--- src/rtl/tx_flag_collector_pkg.sv ---
// Shared defaults, FSM state type and width helper for the TX flag collector.
package tx_flag_collector_pkg;

  localparam int DEF_DATA_WIDTH = 8;
  localparam int DEF_DEPTH      = 8;
  localparam int DEF_TIMEOUT    = 32;
  localparam int DEF_LEN_WIDTH  = 8;

  typedef enum logic {
    IDLE = 1'b0,
    RECV = 1'b1
  } fc_state_e;

  // Occupancy needs one extra bit so that DEPTH itself is representable.
  function automatic int cnt_w(input int depth);
    return $clog2(depth) + 1;
  endfunction

endpackage

--- src/rtl/tx_flag_collector_sync_fifo.sv ---
// Synchronous FIFO with registered read port; a pop on an empty FIFO is ignored.
module tx_flag_collector_sync_fifo
  import tx_flag_collector_pkg::*;
#(
  parameter int DATA_WIDTH = DEF_DATA_WIDTH,
  parameter int DEPTH      = DEF_DEPTH
) (
  input  logic                      clk,
  input  logic                      rst_n,
  input  logic                      push,
  input  logic                      pop_req,
  input  logic [DATA_WIDTH-1:0]     wr_data,
  output logic [DATA_WIDTH-1:0]     rd_data,
  output logic                      rd_vld,
  output logic                      full,
  output logic                      empty,
  output logic [cnt_w(DEPTH)-1:0]   count,
  output logic                      push_ok
);

  localparam int PW = $clog2(DEPTH);
  localparam int CW = cnt_w(DEPTH);

  logic [DATA_WIDTH-1:0] mem [DEPTH];
  logic [PW-1:0]         wr_ptr, rd_ptr;
  logic                  pop_ok;

  assign empty   = (count == '0);
  assign full    = (count == CW'(DEPTH));
  assign pop_ok  = pop_req & ~empty;
  // A full FIFO still accepts a write when a pop frees the head slot this cycle.
  assign push_ok = push & (~full | pop_ok);

  always_ff @(posedge clk) begin
    if (push_ok) mem[wr_ptr] <= wr_data;
  end

  always_ff @(posedge clk or negedge rst_n) begin
    if (!rst_n) begin
      wr_ptr  <= '0;
      rd_ptr  <= '0;
      count   <= '0;
      rd_data <= '0;
      rd_vld  <= 1'b0;
    end else begin
      rd_vld <= pop_ok;
      if (push_ok) wr_ptr <= wr_ptr + PW'(1);
      if (pop_ok) begin
        rd_ptr  <= rd_ptr + PW'(1);
        rd_data <= mem[rd_ptr];
      end
      case ({push_ok, pop_ok})
        2'b10:   count <= count + CW'(1);
        2'b01:   count <= count - CW'(1);
        default: count <= count;
      endcase
    end
  end

endmodule

--- src/rtl/tx_flag_collector.sv ---
// Turns held TX valids into single captures, buffers them, and closes frames on idle timeout.
module tx_flag_collector
  import tx_flag_collector_pkg::*;
#(
  parameter int DATA_WIDTH = DEF_DATA_WIDTH,
  parameter int DEPTH      = DEF_DEPTH,
  parameter int TIMEOUT    = DEF_TIMEOUT,
  parameter int LEN_WIDTH  = DEF_LEN_WIDTH
) (
  input  logic                    REF_CLK,
  input  logic                    RST_REF,
  input  logic [DATA_WIDTH-1:0]   RX_DATA,
  input  logic                    RX_VLD,
  input  logic                    RD_EN,
  input  logic                    CLR_OVF,
  output logic [DATA_WIDTH-1:0]   RD_DATA,
  output logic                    RD_VLD,
  output logic                    EMPTY,
  output logic                    FULL,
  output logic [cnt_w(DEPTH)-1:0] COUNT,
  output logic                    FRAME_DONE,
  output logic [LEN_WIDTH-1:0]    FRAME_LEN,
  output logic                    OVERFLOW
);

  localparam int TW = $clog2(TIMEOUT);

  fc_state_e            state, state_n;
  logic [TW-1:0]        timer, timer_n;
  logic [LEN_WIDTH-1:0] fcnt, fcnt_n;
  logic                 vld_q, cap, acc, drop, fire;

  assign cap  = RX_VLD & ~vld_q;
  assign drop = cap & ~acc;

  tx_flag_collector_sync_fifo #(
    .DATA_WIDTH(DATA_WIDTH),
    .DEPTH     (DEPTH)
  ) u_fifo (
    .clk     (REF_CLK),
    .rst_n   (RST_REF),
    .push    (cap),
    .pop_req (RD_EN),
    .wr_data (RX_DATA),
    .rd_data (RD_DATA),
    .rd_vld  (RD_VLD),
    .full    (FULL),
    .empty   (EMPTY),
    .count   (COUNT),
    .push_ok (acc)
  );

  always_ff @(posedge REF_CLK or negedge RST_REF) begin
    if (!RST_REF) begin
      vld_q      <= 1'b0;
      state      <= IDLE;
      timer      <= '0;
      fcnt       <= '0;
      FRAME_DONE <= 1'b0;
      FRAME_LEN  <= '0;
      OVERFLOW   <= 1'b0;
    end else begin
      vld_q      <= RX_VLD;
      state      <= state_n;
      timer      <= timer_n;
      fcnt       <= fcnt_n;
      FRAME_DONE <= fire;
      if (fire) FRAME_LEN <= fcnt;
      if (drop)         OVERFLOW <= 1'b1;
      else if (CLR_OVF) OVERFLOW <= 1'b0;
    end
  end

  // Timeout only advances on low RX_VLD, so a capture always beats a pending close.
  always_comb begin
    state_n = state;
    timer_n = timer;
    fcnt_n  = fcnt;
    fire    = 1'b0;
    case (state)
      IDLE: begin
        if (acc) begin
          state_n = RECV;
          fcnt_n  = LEN_WIDTH'(1);
          timer_n = '0;
        end
      end
      RECV: begin
        if (acc) begin
          fcnt_n  = (fcnt == '1) ? fcnt : fcnt + LEN_WIDTH'(1);
          timer_n = '0;
        end else if (drop) begin
          timer_n = '0;
        end else if (!RX_VLD) begin
          if (timer == TW'(TIMEOUT - 1)) begin
            fire    = 1'b1;
            state_n = IDLE;
            fcnt_n  = '0;
            timer_n = '0;
          end else begin
            timer_n = timer + TW'(1);
          end
        end
      end
      default: state_n = IDLE;
    endcase
  end

endmodule
--- config.mk ---
export PLATFORM = ihp-sg13g2
export DESIGN_NAME = tx_flag_collector
export DESIGN_NICKNAME = d
export VERILOG_FILES = /design/src/rtl/tx_flag_collector_pkg.sv /design/src/rtl/tx_flag_collector_sync_fifo.sv /design/src/rtl/tx_flag_collector.sv
export SDC_FILE = /design/constraint.sdc
export NUM_CORES = 1
export LEC_CHECK = 0
export BUFFER_PORTS_ARGS = -buffer_cell sg13g2_buf_2
export CORE_MARGIN = 30
export CORE_UTILIZATION = 25
export CTS_CLUSTER_SIZE = 5
export DETAILED_ROUTE_END_ITERATION = 6
export PLACE_DENSITY_LB_ADDON = 0.08
export SYNTH_ARGS = -nofsm -noshare
export SYNTH_HDL_FRONTEND = slang
export SYNTH_HIERARCHICAL = 1
export SYNTH_SLANG_ARGS = --single-unit
--- constraint.sdc ---
create_clock -name REF_CLK -period 3 [get_ports REF_CLK]
set_input_delay 0.15 -clock REF_CLK [delete_from_list [all_inputs] [get_ports REF_CLK]]
set_output_delay 0.15 -clock REF_CLK [all_outputs]
set_load 0.01 [all_outputs]
==> results of run 1 <==
==> metrics by stage <==
| stage | utilization (%) | setup WS [ns] |
|---|---|---|
| CTS | 29.3 | 1.10 |
| detailed placement | 27.2 | 1.15 |
| finish | 29.3 | 1.20 |
| global route | 29.3 | 0.951 |
| floorplan | - | 1.68 |
| global placement | 27.2 | 1.19 |
==> synth_stat cells (all sizes together), types with 2 or more instances <==
cell type and count:
dfrbpq 108, mux2 75, o21ai 53, nand2b 38, buf 28, a21oi 16
nand2 16, nand4 16, inv 15, nor2 12, a22oi 9, nor2b 9
mux4 8, and2 7, nand3 6, xnor2 6, a21o 5, and4 3
nor4 3, nor3 2, xor2 2
==> area by class of cell <==
type | count | area, sq um | area share [%]
inverter | 15 | 87.1 | 0.800
clock inverter | 4 | 21.8 | 0.200
tie | 64 | 464 | 4.27
clock buffer | 17 | 749 | 6.88
sequential | 108 | 5290 | 48.6
multi-input combinational | 289 | 3650 | 33.5
timing repair buffer | 76 | 630 | 5.78
==> worst min-delay path by stage <==
stage                       start           endpoint  slack [ns]  depth (start not counted)
after global placement     RX_VLD              vld_q        0.27                          1
after floorplan            RX_VLD              vld_q        0.18                          0
final                     RST_REF  u_fifo/rd_data[0]        0.03                          1
after detailed placement   RX_VLD              vld_q        0.28                          1
after global routing      CLR_OVF           OVERFLOW        0.01                          3
after CTS                 CLR_OVF           OVERFLOW        0.01                          3
==> metal layers <==
metal	up-vias	global-route usage, %
Metal1	1853	-
Metal2	1572	8.79
Metal3	19	6.48
Metal4	0	0.147
Metal5	-	0
==> power by group <==
part	switching, mW	internal (mW)	total [mW]
sequential	0.245	2.72	2.96
clock	0.423	0.802	1.23
combinational	0.555	0.672	1.23
==> timing repair <==
| item | 4_1_cts | 5_1_grt |
|---|---|---|
| hold buffers | 1 | 0 |
| endpoints found under the hold margin | 1 | 0 |
| resized for setup | 0 | 0 |
==> state kept, by name, indices dropped and copies added, names as in the netlist <==
| name | count |
|---|---|
| u_fifo/count | 4 |
| vld_q | 1 |
| FRAME_LEN | 8 |
| u_fifo/rd_vld | 1 |
| u_fifo/rd_ptr | 3 |
| u_fifo/mem | 64 |
| OVERFLOW | 1 |
| FRAME_DONE | 1 |
| timer | 5 |
| fcnt | 8 |
| u_fifo/rd_data | 8 |
| state | 1 |
| u_fifo/wr_ptr | 3 |
==> cells by family (layout without fill, tap and decap cells) <==
group,count (synthesis),count (layout)
AND/OR/NAND/NOR,114,114
flip-flops,108,108
AO/OA/AOI/OAI,84,84
multiplexers,83,83
buffers and inverters,43,112
XOR/XNOR,8,8
other,1,64
==> worst max-delay path, cell delays in order <==
cell           delay [ns]
dlygate4sd3_1        0.34
buf_2                0.09
inv_1                0.10
nor2_1               0.22
nand4_1              0.79
mux2_1               0.28
==> cell usage in the layout (no fill, tap or decap), types with 2 or more instances in the layout <==
| cell | instances |
|---|---|
| mux4_1 | 8 |
| nand2b_1 | 38 |
| buf_16 | 16 |
| nor2b_1 | 9 |
| nand2_1 | 16 |
| xor2_1 | 2 |
| mux2_1 | 75 |
| dfrbpq_1 | 108 |
| nor2_1 | 11 |
| nand3_1 | 6 |
| tiehi | 64 |
| xnor2_1 | 6 |
| buf_1 | 37 |
| inv_2 | 3 |
| nor4_1 | 2 |
| and4_1 | 3 |
| nor3_1 | 2 |
| a21o_1 | 5 |
| o21ai_1 | 53 |
| inv_1 | 16 |
| buf_2 | 38 |
| nand4_1 | 16 |
| a21oi_1 | 16 |
| and2_2 | 3 |
| and2_1 | 4 |
| a22oi_1 | 9 |
==> run metrics, run 1 <==
status=finished with violations; failing checks=max-fanout violations; CP startpoint=RX_VLD; TritonCTS Buffers=17; dominant synthesized flop cell=dfrbpq_1; CTS root buf=buf_8; FF-to-FF Start=u_fifo/count[3]; postcts setup bufs=0; Residual DRC=0; Setup crit end=u_fifo/mem[1][6]; CP max FO=8; Pwr Total=5.42 mW; CP endpoint kind=flop; r2r worst-path depth=4; XOR/XNOR share of the synthesized area=1.24%; nets@finish=584; Finish-stage setup viols=0; Least-Margin Pin Slew=0.904 ns; Worst-path clk slew=0.03 ns; max frequency=554 MHz; Syn Inst Count=441; clock sinks=108; Yosys top cell by area=dfrbpq_1; P_leak=1710 nW; Hold Crit Class=input pin to asynchronous set/reset pin; syn_area_per_cell=21.2 sq um; largest net degree at the start of global routing=17; combinational family with the most area after synthesis=multiplexers; Simple-Gate Fraction of Synth Area=11.4%; Distinct cells, synth=32; Metal4 wire len=184 um; gp weighted congestion=0.489; vias in the first global route=3763; Max Cap Viol=0; gr ovfl total=0; r2r endpoint=u_fifo/mem[1][6]; TNS Setup=0 ns; fin. max-slew vios=0; Post-Layout Cell Count=573; fin crit share=60.1%; Seq/Total Area, Yosys=56.6%; mux cell area share after synthesis=17.8%; RSZ-0062 raised after global routing=no; Final Instance Area=0.0109 sq mm; n_diodes=0; maximum clock insertion buffer count=2; Filler Cells Inserted=2441; die area=0.0642 sq mm; initial antenna violation count=0; all-layer global routing usage=3.79%; port bufs=37; WHS=0.0343 ns; Top Ports=38; Initial Util=25.1%; startpoint types=input pin; critical path arrival=1.98 ns; Period minus WS final=1.80 ns; Cells after DPL=551; Yosys top cell area share=56.6%; vias per cell=6.01; Area after DPL=0.0101 sq mm; Avg WL per Cell=31.0 um; DRT iter0 DRCs=135; Metal3 wire length=8360 um; post-synthesis instance area=0.00934 sq mm; Die X=253 um; share of layout cells above drive strength 1=11.0%; placed wire-length estimate=13200 um; WL Metal2=9230 um; Site Rows=51; Slew HR=64.0%; synthesis-stage register bit count=108; H-tree depth=4; WP data required=3.18 ns; Clock Skew=0.00804 ns; max layer used=Metal4; Die H=253 um; reg2reg setup slack=1.26 ns; worst skew pair latency=0.30 ns; critical path type=input pin to flop; dominant cells by area after synthesis=dfrbpq_1 (57%), mux2_1 (15%), o21ai_1 (5.1%); Compound-Gate Fraction of Synth Area=8.58%; max-fanout violation count=1; Power Dens Cells=498 mW/mm^2; Hold Violations, Final=0; routed via count=3444; Post-DRT Antenna Nets=0; Yosys warnings=4; Tapcells=0; worst-case vdd ir drop=3480 uV; core area=0.0372 sq mm; Syn-to-layout area delta=16.5%; first-pass GRT wire length=27100 um; Detailed Routing Iterations Pass 1=4; CTS tree=built; final WL=17800 um
(Power assumes the default switching activity.)
==> inputs of run 2 (changes only) <==
==> constraint.sdc (replaced) <==
create_clock -name REF_CLK -period 1.85 [get_ports REF_CLK]
set_input_delay 0.0925 -clock REF_CLK [delete_from_list [all_inputs] [get_ports REF_CLK]]
set_output_delay 0.0925 -clock REF_CLK [all_outputs]
set_load 0.01 [all_outputs]
==> run 2 against run 1 <==
  * The flow still finishes with violations (max-fanout violations)
  * Critical path depth up 5
  * Via count is 0.90% higher
  * Cell count grew 1.9%
  * Core utilization is 0.33 points higher
  * Critical endpoint is now fcnt[4]
  * Largest cell class unchanged
==> run metrics, run 2 (synthesis results as in run 1) <==
status=finished with violations; failing checks=max-fanout violations; CTS tree=built; Final Instance Area=0.0110 sq mm; Initial Util=25.1%; crit path buf inv count=5; vias per cell=5.95; startpoint types=input pin; all-layer global routing usage=3.75%; Slew HR=69.0%; Hold Violations, Final=0; combinational share of power=22.5%; dpl ws=0.0716 ns; worst skew pair latency=0.30 ns; Site Rows=51; Least-Margin Pin Slew=0.778 ns; Period minus WS final=1.66 ns; Area after DPL=0.0101 sq mm; largest net degree at the start of global routing=17; Detailed Routing Iterations Pass 1=4; Worst-path clk slew=0.03 ns; Tapcells=0; Avg WL per Cell=30.3 um; WP data required=2.03 ns; final WL=17700 um; Finish-stage setup viols=0; Top Ports=38; gp weighted congestion=0.490; Top reg by flops=u_fifo/mem; n_diodes=0; Post-Layout Cell Count=584; min setup slack post-route=0.188 ns; Die H=253 um; commonest cells after routing, fill and taps aside=dfrbpq_1 (108), mux2_1 (75), tiehi (64), o21ai_1 (53), buf_2 (45); Clock Skew=0.00339 ns; share of layout cells above drive strength 1=12.5%; max-fanout violation count=1; Syn-to-layout area delta=17.8%; DRT iter0 DRCs=160; vias in the first global route=3819; worst-case vdd ir drop=39300 uV; Hold Crit Class=input pin to asynchronous set/reset pin; Flop pwr share=54.8%; die area=0.0642 sq mm; Cells after DPL=556; Worst path top cell family by delay=buffers and inverters; CP max FO=7; Pint=6.82 mW; clock sinks=108; max frequency=602 MHz; crit path cell chain=dlygate4sd3_1, buf_2, inv_1, nor2_1, buf_2, and2_1, buf_1, nand2_1, a21o_1, o21ai_1, a21o_1; TritonCTS Buffers=17; Net Switching=1.97 mW; CP endpoint kind=flop; Die X=253 um; TNS Setup=0 ns; maximum clock insertion buffer count=2; Max Cap Viol=0; fin. max-slew vios=0; slowest cell on the critical path=dlygate4sd3_1; Switching Fraction=22.4%; CTS root buf=buf_8; nets@finish=595; first-pass GRT wire length=26900 um; max FFs per register=64; critical path arrival=1.85 ns; gr ovfl total=0; RSZ-0062 raised after global routing=no; fin crit share=89.8%; H-tree depth=4; core area=0.0372 sq mm; placed wire-length estimate=13000 um; Clock power frac=22.7%; port bufs=37; Residual DRC=0; P_leak=1690 nW; most common cell after layout, fill and taps aside=dfrbpq_1; Power Dens Cells=798 mW/mm^2; critical path type=input pin to flop; Post-DRT Antenna Nets=0; WHS=0.0394 ns; initial antenna violation count=0; routed via count=3475; CP max stage delay=0.35 ns
[run 2: cell count changes in the layout (fill, tap and decap cells not counted), sizes merged]
cell	previous run	this run
buf	92	102
dlygate4sd3	1	2
[run 2: power groups by stage]
stage | logic (mW) | registers (mW) | clock network, mW
after floorplan | 1.53 | 4.72 | 0
after global placement | 2.00 | 4.87 | 0
after detailed placement | 2.00 | 4.87 | 0
after CTS | 2.02 | 4.84 | 2.03
after global routing | 2.20 | 4.91 | 2.13
final | 1.98 | 4.82 | 1.99
[run 2: repair_timing]
item                       4_1_cts  5_1_grt
hold endpoints to repair         2        0
setup endpoints to repair        0       31
hold buffers                     2        0
setup buffers                    0        5
gates resized for setup          0        0
[run 2: through the flow]
step	utilization, %	power (mW)
final	29.6	8.79
after global routing	29.6	9.24
after detailed placement	27.3	6.87
after floorplan	-	6.24
after CTS	29.4	8.89
after global placement	27.3	6.87
[run 2: final cells by class]
type / instances / area (sq um)
fillers: 2473 / 26200
flip-flops and latches: 108 / 5290
multi-input cells: 289 / 3650
repair buffers: 87 / 753
clock buffers: 17 / 749
tie cells: 64 / 464
inverters: 15 / 87.1
clock inverters: 4 / 21.8
[run 2: path summary, 6_finish.rpt]
kind,from,end,slack (ns),cells past startpoint
max,RX_VLD,fcnt[4],0.19,11
max in group asynchronous,RST_REF,u_fifo/rd_data[2],1.28,3
max reg2reg,u_fifo/count[1],FRAME_LEN[7],0.22,8
min in group REF_CLK,RX_DATA[2],u_fifo/mem[6][2],0.04,2
min reg2reg,u_fifo/rd_data[7],u_fifo/rd_data[7],0.28,2
min,RST_REF,u_fifo/count[2],0.04,1
[run 2: routing by layer]
metal	share of wire (%)	up-vias	track usage [%]	wire [um]
Metal3	48	26	6.69	8430
Metal4	0.62	0	0	109
Metal2	52	1574	8.47	9130
Metal1	-	1875	-	-
Metal5	0	-	0	0
==> inputs of run 3 (changes only) <==
--- a/config.mk
+++ b/config.mk
@@ -6,6 +6,7 @@
 export NUM_CORES = 1
 export LEC_CHECK = 0
 export BUFFER_PORTS_ARGS = -buffer_cell sg13g2_buf_2
+export CORE_ASPECT_RATIO = 1.25
 export CORE_MARGIN = 30
 export CORE_UTILIZATION = 25
 export CTS_CLUSTER_SIZE = 5
==> run 3 against run 2 <==
  * The run still ends with max-fanout violations unresolved
  * Sequential power about the same
  * Flip-flop and latch count stayed put
  * Critical endpoint is now u_fifo/mem[0][0]
  * Core utilization shrank 0.071 points
  * First-iteration DRC count is 4.4% lower
  * Register-to-register slack worse by 0.02 ns
  * Critical path depth is 3 lower
==> run metrics, run 3 (synthesis results as in run 1) <==
DRT iter0 DRCs=153; Initial Util=25.2%; CP max FO=8; Die H=276 um; placed wire-length estimate=12900 um; Hold Crit Class=input pin to flop; H-tree depth=4; Site Rows=57; CP endpoint kind=flop; Post-DRT Antenna Nets=0; fin crit share=91.3%; WP data required=2.03 ns; WHS=0.0458 ns; Slew HR=64.2%; combinational share of power=22.5%; share of layout cells above drive strength 1=12.3%; Final Instance Area=0.0110 sq mm; status=finished with violations; CTS tree=built; Syn-to-layout area delta=17.3%; Top reg by flops=u_fifo/mem; Worst-path clk slew=0.03 ns; Period minus WS final=1.69 ns; vias in the first global route=3771; worst skew pair latency=0.30 ns; Switching Fraction=22.3%; Metal4 Track Usage GR=0%; Power Dens Cells=800 mW/mm^2; n_diodes=0; critical path type=input pin to flop; Clock Skew=0.00284 ns; Tapcells=0; Pint=6.82 mW; Area after DPL=0.0101 sq mm; failing checks=max-fanout violations; Detailed Routing Iterations Pass 1=4; gp weighted congestion=0.491; RSZ-0062 raised after global routing=no; Top Ports=38; Avg WL per Cell=30.5 um; max FFs per register=64; Flop pwr share=54.9%; P_leak=1700 nW; TritonCTS Buffers=17; Max Cap Viol=0; Clock power frac=22.6%; vias per cell=5.95; fin. max-slew vios=0; Cells after DPL=554; initial antenna violation count=0; clock sinks=108; Hold Violations, Final=0; Net Switching=1.95 mW; nets@finish=590; critical path arrival=1.87 ns; Least-Margin Pin Slew=0.899 ns; gr busiest metal=Metal2; CTS root buf=buf_8; max frequency=592 MHz; Die X=233 um; max-fanout violation count=1; Post-Layout Cell Count=579; port bufs=37; startpoint types=input pin; Residual DRC=0; min setup slack post-route=0.160 ns; worst-case vdd ir drop=7380 uV; first-pass GRT wire length=27200 um; commonest cells after routing, fill and taps aside=dfrbpq_1 (108), mux2_1 (75), tiehi (64), o21ai_1 (53), buf_2 (46); routing usage on Metal3=6.17%; core area=0.0371 sq mm; die area=0.0643 sq mm; dpl ws=-0.0206 ns; Pwr Total=8.77 mW; maximum clock insertion buffer count=2; most common cell after layout, fill and taps aside=dfrbpq_1; all-layer global routing usage=3.85%; final WL=17700 um; gr ovfl total=0; largest net degree at the start of global routing=17; routed via count=3443; GR Util Metal2=9.60%; Finish-stage setup viols=0; post_cts resized=0
-- run 3: path summary, 6_finish.rpt --
path / start / endpoint / slack [ns] / cells past startpoint
setup / recovery: RX_VLD / u_fifo/mem[0][0] / 0.16 / 8
hold / removal: RX_DATA[0] / u_fifo/mem[1][0] / 0.05 / 2
setup reg to reg: u_fifo/count[0] / u_fifo/mem[0][0] / 0.20 / 6
hold reg to reg: u_fifo/rd_data[7] / u_fifo/rd_data[7] / 0.28 / 2
max in group asynchronous: RST_REF / fcnt[3] / 0.98 / 4
min in group asynchronous: RST_REF / u_fifo/count[3] / 0.38 / 2
-- run 3: critical path, cell delays in order --
cell	delay [ns]
dlygate4sd3_1	0.35
buf_2	0.09
inv_1	0.09
nor2_1	0.09
buf_2	0.13
buf_1	0.09
nand4_1	0.65
mux2_1	0.27
-- run 3: stage by stage --
stage	TNS, ns	utilization [%]
2_1_floorplan	0	-
3_3_place_gp	0	27.3
3_5_place_dp	-0.0710	27.3
4_1_cts	0	29.5
5_1_grt	0	29.5
6_report	0	29.5
-- run 3: power by group through the flow --
stage               sequential [mW]  clock [mW]  combinational, mW
finish                         4.81        1.98               1.97
CTS                            4.83        2.04               2.03
floorplan                      4.72           0               1.53
detailed placement             4.86           0               2.01
global route                   4.91        2.12               2.21
global placement               4.86           0               2.00
-- run 3: cell type report --
type	count	area (sq um)
inverters	15	87.1
clock inverters	4	21.8
repair buffers	82	706
multi-input cells	289	3650
clock buffers	17	749
flip-flops and latches	108	5290
tie cells	64	464
fillers	2431	26200
-- run 3: repair_timing --
| item | in CTS | in global routing |
|---|---|---|
| setup buffers | 0 | 1 |
| hold buffers | 2 | 1 |
| setup endpoints to repair | 0 | 7 |
| hold endpoints to repair | 2 | 3 |
-- run 3: routing by layer --
metal / share of wire (%) / vias up / routed length [um]
Metal1: - / 1870 / -
Metal5: 0 / - / 0
Metal3: 44 / 16 / 7810
Metal2: 56 / 1557 / 9820
Metal4: 0.32 / 0 / 56
